### src/rtl/shift_deserializer.sv
// Serial-to-parallel receiver with a one-entry valid/ready output buffer; optional even parity via SHIFT_DESERIALIZER_PARITY_EN.
// Latency: word_o/valid_o update on the edge sampling the final frame bit; a stalled buffer drops the new word and sets sticky overrun_o.
module shift_deserializer #(
   parameter int WIDTH = 8
) (
   input  logic             clk,
   input  logic             rst,
   input  logic             serial_i,
   input  logic             bit_valid_i,
   input  logic             start_i,
   input  logic             dir_i,
   input  logic             ready_i,
   input  logic             clr_ovr_i,
   output logic [WIDTH-1:0] word_o,
   output logic             valid_o,
   output logic             busy_o,
   output logic             overrun_o,
   output logic             parity_err_o
);

`ifdef SHIFT_DESERIALIZER_PARITY_EN
   localparam int FRAME_BITS = WIDTH + 1;
`else
   localparam int FRAME_BITS = WIDTH;
`endif
   localparam int CNT_W = $clog2(FRAME_BITS + 1);
   localparam logic [CNT_W-1:0] DATA_BITS = CNT_W'(WIDTH);
   localparam logic [CNT_W-1:0] LAST_BIT  = CNT_W'(FRAME_BITS - 1);

   typedef enum logic {IDLE, SHIFT} state_t;

   state_t           state_q, state_d;
   logic [WIDTH-1:0] shreg_q, shreg_d;
   logic [CNT_W-1:0] cnt_q, cnt_d;
   logic             dir_q, dir_d;
   logic             word_done;
   logic [WIDTH-1:0] done_word;
   logic             ovr_evt;
`ifdef SHIFT_DESERIALIZER_PARITY_EN
   logic             par_q, par_d;
   logic             done_perr;
   logic             perr_q;
`endif

   // dir=0: MSB first, new bit enters bit 0; dir=1: LSB first, new bit enters the top
   function automatic logic [WIDTH-1:0] shift_in(input logic [WIDTH-1:0] cur,
                                                 input logic dir, input logic b);
      return dir ? {b, cur[WIDTH-1:1]} : {cur[WIDTH-2:0], b};
   endfunction

   always_ff @(posedge clk or posedge rst) begin
      if (rst) begin
         state_q <= IDLE;
         shreg_q <= '0;
         cnt_q   <= '0;
         dir_q   <= 1'b0;
`ifdef SHIFT_DESERIALIZER_PARITY_EN
         par_q   <= 1'b0;
`endif
      end else begin
         state_q <= state_d;
         shreg_q <= shreg_d;
         cnt_q   <= cnt_d;
         dir_q   <= dir_d;
`ifdef SHIFT_DESERIALIZER_PARITY_EN
         par_q   <= par_d;
`endif
      end
   end

   always_comb begin
      state_d   = state_q;
      shreg_d   = shreg_q;
      cnt_d     = cnt_q;
      dir_d     = dir_q;
      word_done = 1'b0;
      done_word = shreg_q;
`ifdef SHIFT_DESERIALIZER_PARITY_EN
      par_d     = par_q;
      done_perr = 1'b0;
`endif
      if (bit_valid_i) begin
         if (start_i) begin
            // A start bit always opens a fresh word, discarding any partial one
            state_d = SHIFT;
            dir_d   = dir_i;
            shreg_d = shift_in('0, dir_i, serial_i);
            cnt_d   = CNT_W'(1);
`ifdef SHIFT_DESERIALIZER_PARITY_EN
            par_d   = serial_i;
`endif
         end else if (state_q == SHIFT) begin
            if (cnt_q < DATA_BITS) begin
               shreg_d = shift_in(shreg_q, dir_q, serial_i);
`ifdef SHIFT_DESERIALIZER_PARITY_EN
               par_d   = par_q ^ serial_i;
`endif
            end
            if (cnt_q == LAST_BIT) begin
               word_done = 1'b1;
               state_d   = IDLE;
               cnt_d     = '0;
`ifdef SHIFT_DESERIALIZER_PARITY_EN
               done_word = shreg_q;
               done_perr = par_q ^ serial_i;
`else
               done_word = shreg_d;
`endif
            end else begin
               cnt_d = cnt_q + CNT_W'(1);
            end
         end
      end
   end

   assign ovr_evt = word_done && valid_o && !ready_i;
   assign busy_o  = (state_q == SHIFT);

   always_ff @(posedge clk or posedge rst) begin
      if (rst) begin
         word_o    <= '0;
         valid_o   <= 1'b0;
         overrun_o <= 1'b0;
`ifdef SHIFT_DESERIALIZER_PARITY_EN
         perr_q    <= 1'b0;
`endif
      end else begin
         if (word_done && (!valid_o || ready_i)) begin
            word_o  <= done_word;
            valid_o <= 1'b1;
`ifdef SHIFT_DESERIALIZER_PARITY_EN
            perr_q  <= done_perr;
`endif
         end else if (valid_o && ready_i) begin
            valid_o <= 1'b0;
`ifdef SHIFT_DESERIALIZER_PARITY_EN
            perr_q  <= 1'b0;
`endif
         end
         // a new drop outranks a simultaneous clear
         if (ovr_evt) begin
            overrun_o <= 1'b1;
         end else if (clr_ovr_i) begin
            overrun_o <= 1'b0;
         end
      end
   end

`ifdef SHIFT_DESERIALIZER_PARITY_EN
   assign parity_err_o = perr_q;
`else
   assign parity_err_o = 1'b0;
`endif

endmodule

### config.mk
export PLATFORM = asap7
export DESIGN_NAME = shift_deserializer
export DESIGN_NICKNAME = d
export VERILOG_FILES = /design/src/rtl/shift_deserializer.sv
export SDC_FILE = /design/constraint.sdc
export NUM_CORES = 1
export LEC_CHECK = 0
export BUFFER_PORTS_ARGS = -buffer_cell BUFx4_ASAP7_75t_R
export CAP_MARGIN = 30
export CORE_MARGIN = 1
export CORE_UTILIZATION = 50
export CORNER = WC
export CTS_BUF_LIST = BUFx16f_ASAP7_75t_R
export DETAILED_ROUTE_END_ITERATION = 10
export GPL_ROUTABILITY_DRIVEN = 0
export PLACE_DENSITY = 0.7
export SETUP_SLACK_MARGIN = 5.0
export SYNTH_ARGS = -nofsm -noshare
export SYNTH_HDL_FRONTEND = slang
export SYNTH_SLANG_ARGS = --single-unit
### constraint.sdc
# times in ps, capacitances in fF
create_clock -name clk -period 816 [get_ports clk]
set_input_delay 204 -clock clk [delete_from_list [all_inputs] [get_ports clk]]
set_output_delay 204 -clock clk [all_outputs]
set_load 0.5 [all_outputs]
==> metrics.yaml, run 1 <==
insertion_delay_ps: 51
coreArea_um2: 38.9
synth-seq-cells: 24
synth_top_area_frac: 0.458
required_ps: 834
period_share: 0.607
rrSetupSlack_ps: 339
wl_um: 319
drive_gt1_frac: 0.273
dieWidth_um: 8.30
p_per_area_mw_per_mm2: 4850
cts_hold_repair.buffers: 0
via_per_inst: 6.03
drt-wirelength-per-cell_um: 1.44
numClockSinks: 24
ctsResizeCount: 0
cts_tree: "done"
async_reset_ff_frac: 1.00
worst_pin_slew_ps: 221
cts_root_buffer: "BUFx16f"
worst_hold_path_type: "flop to flop"
vias: 1339
start_kind: "primary input"
grt_pass1_vias: 1217
hpwlAfterDp_um: 238
grt_usage: 0.0605
cp.arrival_ps: 514
grt_start_max_net_pins: 25
cp_max_fo: 16
drtAntennaViolNets: 0
outcome: "finished clean"
regArea_um2: 9.10
numPortBuffers: 18
slowest_delay_ps: 141
min_from: "overrun_o"
overflow: 0
critPathCaptureType: "flop"
power_w: 0.000115
rsz0062_at_grt: "no"
die_h_um: 8.30
nets: 185
yosys-top-cells-area: "DFFASRHQNx1, NAND2x1, OA21x2"
synth-seq-area-share: 0.458
crit_chain: "BUFx4, OR2x2, OR5x1, NAND2x1, OA21x2"
synth_common_cells: "DFFASRHQNx1, INVx1, NAND2x1, OA21x2, BUFx2"
numCtsBuffers: 3
slew_headroom: 0.311
rr_endpoint: "word_o[4]"
tns_ps: 0
syn_area_per_cell_um2: 0.136
ys_types: 26
cts_buffer_depth: 2
drtPass1Iterations: 2
reg2reg_depth: 4
p_leak_nw: 212
drtIter0Drc: 29
syn_to_final_growth_pct: 19.0
ys_warn_count: 1
skew_ps: 2.70
critical_path_class: "primary input to flop"
nFillCells: 201
design.die.area_um2: 68.9
period_needed_ps: 495
drcViolationCount: 0
io_pins: 20
setup_violations: 0
min_path_cells: 1
cap_violations: 0
synth_top_area_cell: "DFFASRHQNx1"
rows: 23
maxClockFrequency_mhz: 2020
start_util: 0.510
final_hold_viol_count: 0
diodes: 0
vdd_drop_max_v: 0.00180
synthCells: 146
yosysMostFrequentCell: "DFFASRHQNx1"
rr_startpoint: "cnt_q[3]"
synthesis.area_um2: 19.8
slew_violations: 0
hold_path_end: "overrun_o"
grt_pass1_wl_um: 525
multi_input_area_um2: 8.19
path_clk_slew_ps: 16
ctsHtreeMaxLevel: 1
cp_slowest_cell: "OR5x1"
postCtsSetupRepairBufs: 0
synthFlopType: "DFFASRHQNx1"
logic make-up after synthesis:
family	Yosys count	synth area share
DFF	24	0.458
other	2	0.00441
and+or+nand+nor	38	0.170
AOI/OAI and AO/OA	44	0.242
buffers and inverters	38	0.124
cell usage in the layout (no fill, tap or decap), drive strengths merged, types with 2 or more instances in the layout:
cell,n
DFFASRHQN,24
TIEHI,24
INV,23
NAND2,22
BUF,22
OA21,13
AO21,9
OA211,7
AO32,7
OR3,6
NOR2,3
OR2,3
OAI21,2
OAI22,2
AOI21,2
worst max path at each step:
stage	startpoint	slack, ps	end	cells after the start
2_1_floorplan	start_i	361	word_o[1]	6
3_3_place_gp	start_i	272	word_o[1]	5
3_5_place_dp	start_i	268	word_o[4]	5
4_1_cts	start_i	322	word_o[4]	5
5_1_grt	start_i	313	word_o[4]	5
6_report	start_i	321	word_o[4]	5
area by class of cell:
| cell class | instances | share of cell area |
|---|---|---|
| repair buffers | 19 | 0.0809 |
| multi-input cells | 82 | 0.347 |
| flip-flops and latches | 24 | 0.385 |
| well taps | 46 | 0.0568 |
| tie cells | 25 | 0.0463 |
| clock buffers | 3 | 0.0407 |
| clock inverters | 1 | 0.00247 |
| inverters | 22 | 0.0407 |
flip-flops by register name, indices dropped and copies added, names as in the netlist:
register,count
shreg_q,8
word_o,8
cnt_q,4
busy_o,1
dir_q,1
overrun_o,1
valid_o,1
critical path: cells and delay by family:
family / cells / cell delay [ps]
AO/OA/AOI/OAI: 1 / 38
buffers and inverters: 1 / 48
AND/OR/NAND/NOR: 3 / 221
layer usage:
metal	GRT usage	routed length [µm]	vias to the layer above	part of all wire
M1	-	-	513	-
M2	0.132	114	732	0.36
M3	0.119	153	80	0.48
M4	0.0232	37	14	0.12
M5	0.0231	14	0	0.044
M6	0	0	0	0
M7	0	0	-	0
report_power, final:
part	internal, W	leakage [nW]	switching, W
sequential	0.0000367	56.6	0.00000848
clock	0.0000202	21.9	0.00000988
combinational	0.0000245	133	0.0000146
through the flow:
step	hold WS, ps	cell area [µm²]	worst slack, ps	utilization	cells
floorplan	78.8	20.8	361	-	169
CTS	84.4	23.6	322	0.607	222
global route	85.1	23.6	313	0.607	222
global placement	82.6	22.6	272	0.581	218
finish	85.1	23.6	321	0.607	222
detailed placement	84.4	22.6	268	0.581	218
No activity file was read; power rests on OpenSTA's default activity.
==> run 2: changes to the inputs <==
--- a/config.mk
+++ b/config.mk
@@ -5,6 +5,7 @@
 export SDC_FILE = /design/constraint.sdc
 export NUM_CORES = 1
 export LEC_CHECK = 0
+export ABC_AREA = 1
 export BUFFER_PORTS_ARGS = -buffer_cell BUFx4_ASAP7_75t_R
 export CAP_MARGIN = 30
 export CORE_MARGIN = 1
@@ -13,7 +14,7 @@
 export CTS_BUF_LIST = BUFx16f_ASAP7_75t_R
 export DETAILED_ROUTE_END_ITERATION = 10
 export GPL_ROUTABILITY_DRIVEN = 0
-export PLACE_DENSITY = 0.7
+export PLACE_DENSITY = 0.69
 export SETUP_SLACK_MARGIN = 5.0
 export SYNTH_ARGS = -nofsm -noshare
 export SYNTH_HDL_FRONTEND = slang
==> constraint.sdc (replaced) <==
# times in ps, capacitances in fF
create_clock -name clk -period 485 [get_ports clk]
set_input_delay 121.25 -clock clk [delete_from_list [all_inputs] [get_ports clk]]
set_output_delay 121.25 -clock clk [all_outputs]
set_load 0.5 [all_outputs]
==> metrics.yaml, run 2 <==
outcome: "finished clean"  # unchanged
yosys-top-cells-area: "DFFASRHQNx1, AOI21x1, NAND2x2"  # was DFFASRHQNx1, NAND2x1, OA21x2
drive_gt1_frac: 0.300  # was 0.273
design.die.area_um2: 77.7  # was 68.9 µm²
via_per_inst: 5.48  # was 6.03
grt_usage: 0.0659  # was 0.0605
async_reset_ff_frac: 1.00  # unchanged
numClockSinks: 24  # unchanged
crit_chain: "INVx4, BUFx4"  # was BUFx4, OR2x2, OR5x1, NAND2x1, OA21x2
worst_pin_slew_ps: 172  # was 221 ps
ys_warn_count: 1  # unchanged
drtPass1Iterations: 3  # was 2
postCtsSetupRepairBufs: 0  # unchanged
grt_start_max_net_pins: 15  # was 25
path_clk_slew_ps: 17  # was 16 ps
cts_root_buffer: "BUFx16f"  # unchanged
period_needed_ps: 358
final_area_um2: 28.1  # was 23.6 µm²
slew_headroom: 0.463  # was 0.311
seq_power_share: 0.319  # was 0.395
final_util: 0.642  # was 0.607
placed_area_um2: 27.1  # was 22.6 µm²
synthFlopType: "DFFASRHQNx1"  # unchanged
wl_um: 369  # was 319 µm
comb_power_share: 0.283  # was 0.342
worst_hold_path_type: "flop to flop"  # unchanged
nets: 219  # was 185
p_int_w: 0.0000886  # was 0.0000814 W
p_sw_w: 0.0000412  # was 0.0000329 W
cp_max_fo: 4  # was 16
overflow: 0  # unchanged
syn_area_per_cell_um2: 0.140  # was 0.136 µm²
syn_to_final_growth_pct: 21.0  # was 19.0%
layout.cells.most_common: "INVx1"
netSwitchingFraction: 0.317  # was 0.287
setup_violations: 0  # unchanged
cts_buffer_depth: 2  # unchanged
p_leak_nw: 320  # was 212 nW
ctsResizeCount: 0  # unchanged
reg2reg_depth: 6  # was 4
pwr-share-clk: 0.398  # was 0.262
slowest_delay_ps: 120  # was 141 ps
dp_cells: 254  # was 218
synthCells: 166  # was 146
insertion_delay_ps: 52  # was 51 ps
hpwlAfterDp_um: 300  # was 238 µm
drcViolationCount: 0  # unchanged
top_regs: "shreg_q: 8 flops, word_o: 8 flops, cnt_q: 4 flops"  # unchanged
synth_top_area_frac: 0.392  # was 0.458
nFillCells: 234  # was 201
ys_types: 26  # unchanged
p_per_area_mw_per_mm2: 4630  # was 4850 mW/mm²
slew_violations: 0  # unchanged
ctsHtreeMaxLevel: 1  # unchanged
cp.arrival_ps: 237  # was 514 ps
period_share: 0.738
cap_violations: 0  # unchanged
diodes: 0  # unchanged
min_path_cells: 1  # unchanged
skew_ps: 2.57  # was 2.70 ps
cts_tree: "done"  # unchanged
grt_pass1_wl_um: 646  # was 525 µm
coreArea_um2: 43.7  # was 38.9 µm²
synth-seq-area-share: 0.392  # was 0.458
required_ps: 364  # was 834 ps
layout_common_cells: "INVx1, DFFASRHQNx1, TIEHIx1"  # was DFFASRHQNx1, TIEHIx1, INVx1, NAND2x1, BUFx4
cp_slowest_cell: "DFFASRHQNx1"  # was OR5x1
synth_top_area_cell: "DFFASRHQNx1"  # unchanged
final_cells: 258  # was 222
cts_hold_repair.buffers: 0  # unchanged
vdd_drop_max_v: 0.00155  # was 0.00180 V
vias: 1414  # was 1,339
start_kind: "flop"  # was primary input
dieWidth_um: 8.81  # was 8.30 µm
whs_ps: 88.6  # was 85.1 ps
critPathCaptureType: "output port"  # was flop
drtAntennaViolNets: 0  # unchanged
critical_path_class: "flop to output port"  # was primary input to flop
drtIter0Drc: 14  # was 29
rows: 24  # was 23
io_pins: 20  # unchanged
final_hold_viol_count: 0  # unchanged
synthesis.area_um2: 23.2  # was 19.8 µm²
synth_common_cells: "INVx1, DFFASRHQNx1, AOI21x1, NOR2x1, NAND2x1"  # was DFFASRHQNx1, INVx1, NAND2x1, OA21x2, BUFx2
rsz0062_at_grt: "no"  # unchanged
drt-wirelength-per-cell_um: 1.43  # was 1.44 µm
grt_pass1_vias: 1407  # was 1,217
numCtsBuffers: 3  # unchanged
maxClockFrequency_mhz: 2790
tns_ps: 0  # unchanged
numPortBuffers: 18  # unchanged
yosysMostFrequentCell: "INVx1"  # was DFFASRHQNx1
synth-seq-cells: 24  # unchanged
die_h_um: 8.81  # was 8.30 µm
start_util: 0.531  # was 0.510
run 2: changes by cell type in the layout (fill, tap and decap cells not counted), moves of 9 or more:
cell,before,now
AOI21x1,2,16
NAND2x1,22,12
NAND2x2,0,11
NOR2x1,3,13
OA21x2,13,1
OAI21x1,2,11
run 2: worst paths after layout:
kind,start,to,slack (ps)
worst min-delay path,overrun_o,overrun_o,89
worst max-delay path,busy_o,busy_o,127
worst max register to register,cnt_q[3],word_o[5],134
max in group asynchronous,rst,shreg_q[3],244
min in group asynchronous,rst,word_o[0],125
worst min register to register,overrun_o,overrun_o,89
run 2: cells by family (layout without fill, tap and decap cells):
| logic type | after synthesis | after routing | synth area share |
|---|---|---|---|
| xor gates and xnor gates | 1 | 1 | 0.00691 |
| DFF | 24 | 24 | 0.392 |
| buffers and inverters | 36 | 57 | 0.0961 |
| other | 2 | 25 | 0.00377 |
| AOI/OAI and AO/OA | 42 | 42 | 0.200 |
| and+or+nand+nor | 61 | 61 | 0.302 |
run 2: per-stage QoR:
step	setup WS [ps]	total power (W)
global placement	110	0.0000786
finish	127	0.000130
CTS	126	0.000131
floorplan	150	0.0000710
global route	118	0.000135
detailed placement	105	0.0000792
run 2: power by group through the flow:
stage	clock, W	sequential [W]	combinational [W]
2_1_floorplan	0	0.0000416	0.0000294
3_3_place_gp	0	0.0000419	0.0000367
3_5_place_dp	0	0.0000421	0.0000372
4_1_cts	0.0000522	0.0000416	0.0000372
5_1_grt	0.0000538	0.0000419	0.0000390
6_report	0.0000517	0.0000415	0.0000368
run 2: critical path: cells and delay by family (launching register included):
family                 cells  cell delay, ps
DFF                        1             120
buffers and inverters      2              65
run 2: layer usage:
metal  vias up  track usage  wire (µm)  share of wire
M1         577            -          -              -
M2         772        0.147        145           0.39
M3          51        0.132        189           0.51
M4          14       0.0197         21          0.057
M5           0       0.0223         12          0.033
M6           0            0          0              0
M7           -            0          0              0
run 2: area by class of cell:
cell class / count / area [µm²] / area share
tie: 25 / 1.09 / 0.0389
clock buffer: 3 / 0.962 / 0.0343
inverter: 32 / 1.60 / 0.0571
multi-input combinational: 104 / 11.8 / 0.420
tap: 48 / 1.40 / 0.0498
sequential: 24 / 9.10 / 0.324
clock inverter: 1 / 0.0729 / 0.00259
timing repair buffer: 21 / 2.07 / 0.0737
==> run 3: changes to the inputs <==
==> constraint.sdc (replaced) <==
# times in ps, capacitances in fF
create_clock -name clk -period 355 [get_ports clk]
set_input_delay 88.75 -clock clk [delete_from_list [all_inputs] [get_ports clk]]
set_output_delay 88.75 -clock clk [all_outputs]
set_load 0.5 [all_outputs]
==> metrics.yaml, run 3 (same netlist as run 2, synthesis figures left out) <==
outcome: "finished clean"  # unchanged
overflow: 0  # unchanged
numPortBuffers: 18  # unchanged
drive_gt1_frac: 0.329  # was 0.300
layout_common_cells: "INVx1, DFFASRHQNx1, TIEHIx1"  # unchanged
setup_violations: 0  # unchanged
final_area_um2: 28.9  # was 28.1 µm²
critPathCaptureType: "flop"  # was output port
drtIter0Drc: 27  # was 14
rrSetupSlack_ps: 23  # was 134 ps
io_pins: 20  # unchanged
slowest_delay_ps: 113  # was 120 ps
rows: 24  # unchanged
placed_area_um2: 27.6  # was 27.1 µm²
grt_start_max_net_pins: 25  # was 15
design.die.area_um2: 77.7  # unchanged
cap_violations: 0  # unchanged
nFillCells: 239  # was 234
numClockSinks: 24  # unchanged
worst_pin_slew_ps: 164  # was 172 ps
wl_m4_um: 25  # was 21 µm
nets: 228  # was 219
wl_m2_um: 145  # unchanged
cts_hold_repair.buffers: 0  # unchanged
critical_path_class: "flop to flop"  # was flop to output port
path_clk_slew_ps: 16  # was 17 ps
cp_slowest_cell: "DFFASRHQNx1"  # unchanged
crit_chain: "BUFx6f, INVx4, BUFx6f, AOI21x1, AOI21x1, NAND3x1, NAND2x2"  # was INVx4, BUFx4
start_kind: "flop"  # unchanged
regArea_um2: 9.10  # unchanged
required_ps: 374  # was 364 ps
start_util: 0.531  # unchanged
cp_max_fo: 8  # was 4
cts_tree: "done"  # unchanged
top_regs: "shreg_q: 8 flops, word_o: 8 flops, cnt_q: 4 flops"  # unchanged
drt-wirelength-per-cell_um: 1.45  # was 1.43 µm
drtAntennaViolNets: 0  # unchanged
cts_root_buffer: "BUFx16f"  # unchanged
period_needed_ps: 332
syn_to_final_growth_pct: 24.7  # was 21.0%
grt_pass1_vias: 1406  # was 1,407
skew_ps: 2.11  # was 2.57 ps
period_share: 0.935
cts_buffer_depth: 2  # unchanged
slew_headroom: 0.488  # was 0.463
slew_violations: 0  # unchanged
via_per_inst: 5.73  # was 5.48
grt_usage: 0.0657  # was 0.0659
ctsHtreeMaxLevel: 1  # unchanged
die_h_um: 8.81  # unchanged
wl_um: 388  # was 369 µm
hpwlAfterDp_um: 302  # was 300 µm
drtPass1Iterations: 2  # was 3
diodes: 0  # unchanged
wl_m3_um: 204  # was 189 µm
maxClockFrequency_mhz: 3010
numCtsBuffers: 3  # unchanged
cp.arrival_ps: 351  # was 237 ps
vdd_drop_max_v: 0.00227  # was 0.00155 V
drcViolationCount: 0  # unchanged
power_w: 0.000179  # was 0.000130 W
tns_ps: 0  # unchanged
p_per_area_mw_per_mm2: 6180  # was 4630 mW/mm²
dieWidth_um: 8.81  # unchanged
vias: 1530  # was 1,414
p_leak_nw: 340  # was 320 nW
layout.cells.most_common: "INVx1"  # unchanged
grt_pass1_wl_um: 641  # was 646 µm
rsz0062_at_grt: "no"  # unchanged
multi_input_area_um2: 11.9  # was 11.8 µm²
insertion_delay_ps: 51  # was 52 ps
coreArea_um2: 43.7  # unchanged
worst_hold_path_type: "primary input to flop"  # was flop to flop
final_hold_viol_count: 0  # unchanged
run 3: worst max-delay path: cells and delay by family (launching register included):
kind / cells / cell delay [ps]
compound gates: 2 / 49
simple gates: 2 / 47
flops: 1 / 113
buf+inv: 3 / 88
run 3: path summary, 6_finish.rpt:
kind / start / end / cells past startpoint
max: cnt_q[3] / word_o[7] / 7
max reg2reg: cnt_q[3] / word_o[7] / 7
min: clr_ovr_i / overrun_o / 2
max in group asynchronous: rst / cnt_q[1] / 3
min reg2reg: overrun_o / overrun_o / 1
min in group asynchronous: rst / shreg_q[0] / 3
run 3: layout make-up:
| class | count | share of cell area |
|---|---|---|
| multi-input cells | 105 | 0.413 |
| well taps | 48 | 0.0484 |
| clock buffers | 3 | 0.0332 |
| inverters | 32 | 0.0554 |
| tie cells | 25 | 0.0378 |
| repair buffers | 29 | 0.0962 |
| clock inverters | 1 | 0.00202 |
| flip-flops and latches | 24 | 0.314 |
run 3: timing repair:
action,4_1_cts,5_1_grt
setup buffers,0,2
setup endpoints to repair,0,8
gates resized for setup,0,1
run 3: per-layer routing:
metal	up-vias	share of wire	track usage
M7	-	0	0
M6	0	0	0
M5	0	0.031	0.0234
M4	13	0.064	0.0197
M3	61	0.53	0.138
M2	860	0.37	0.138
M1	596	-	-
run 3: stage by stage:
| stage | instances | setup WS, ps | util | hold slack, ps |
|---|---|---|---|---|
| final | 267 | 23.0 | 0.662 | 56.9 |
| after floorplan | 189 | 20.1 | - | 78.4 |
| after global routing | 267 | 8.01 | 0.662 | 56.3 |
| after global placement | 260 | 13.8 | 0.630 | 81.0 |
| after CTS | 264 | 9.74 | 0.653 | 56.1 |
| after detailed placement | 260 | 11.0 | 0.630 | 82.9 |
run 3: power breakdown:
part	switching (W)	internal [W]
combinational	0.0000298	0.0000234
clock	0.0000229	0.0000463
sequential	0.00000373	0.0000522
total	0.0000565	0.000122
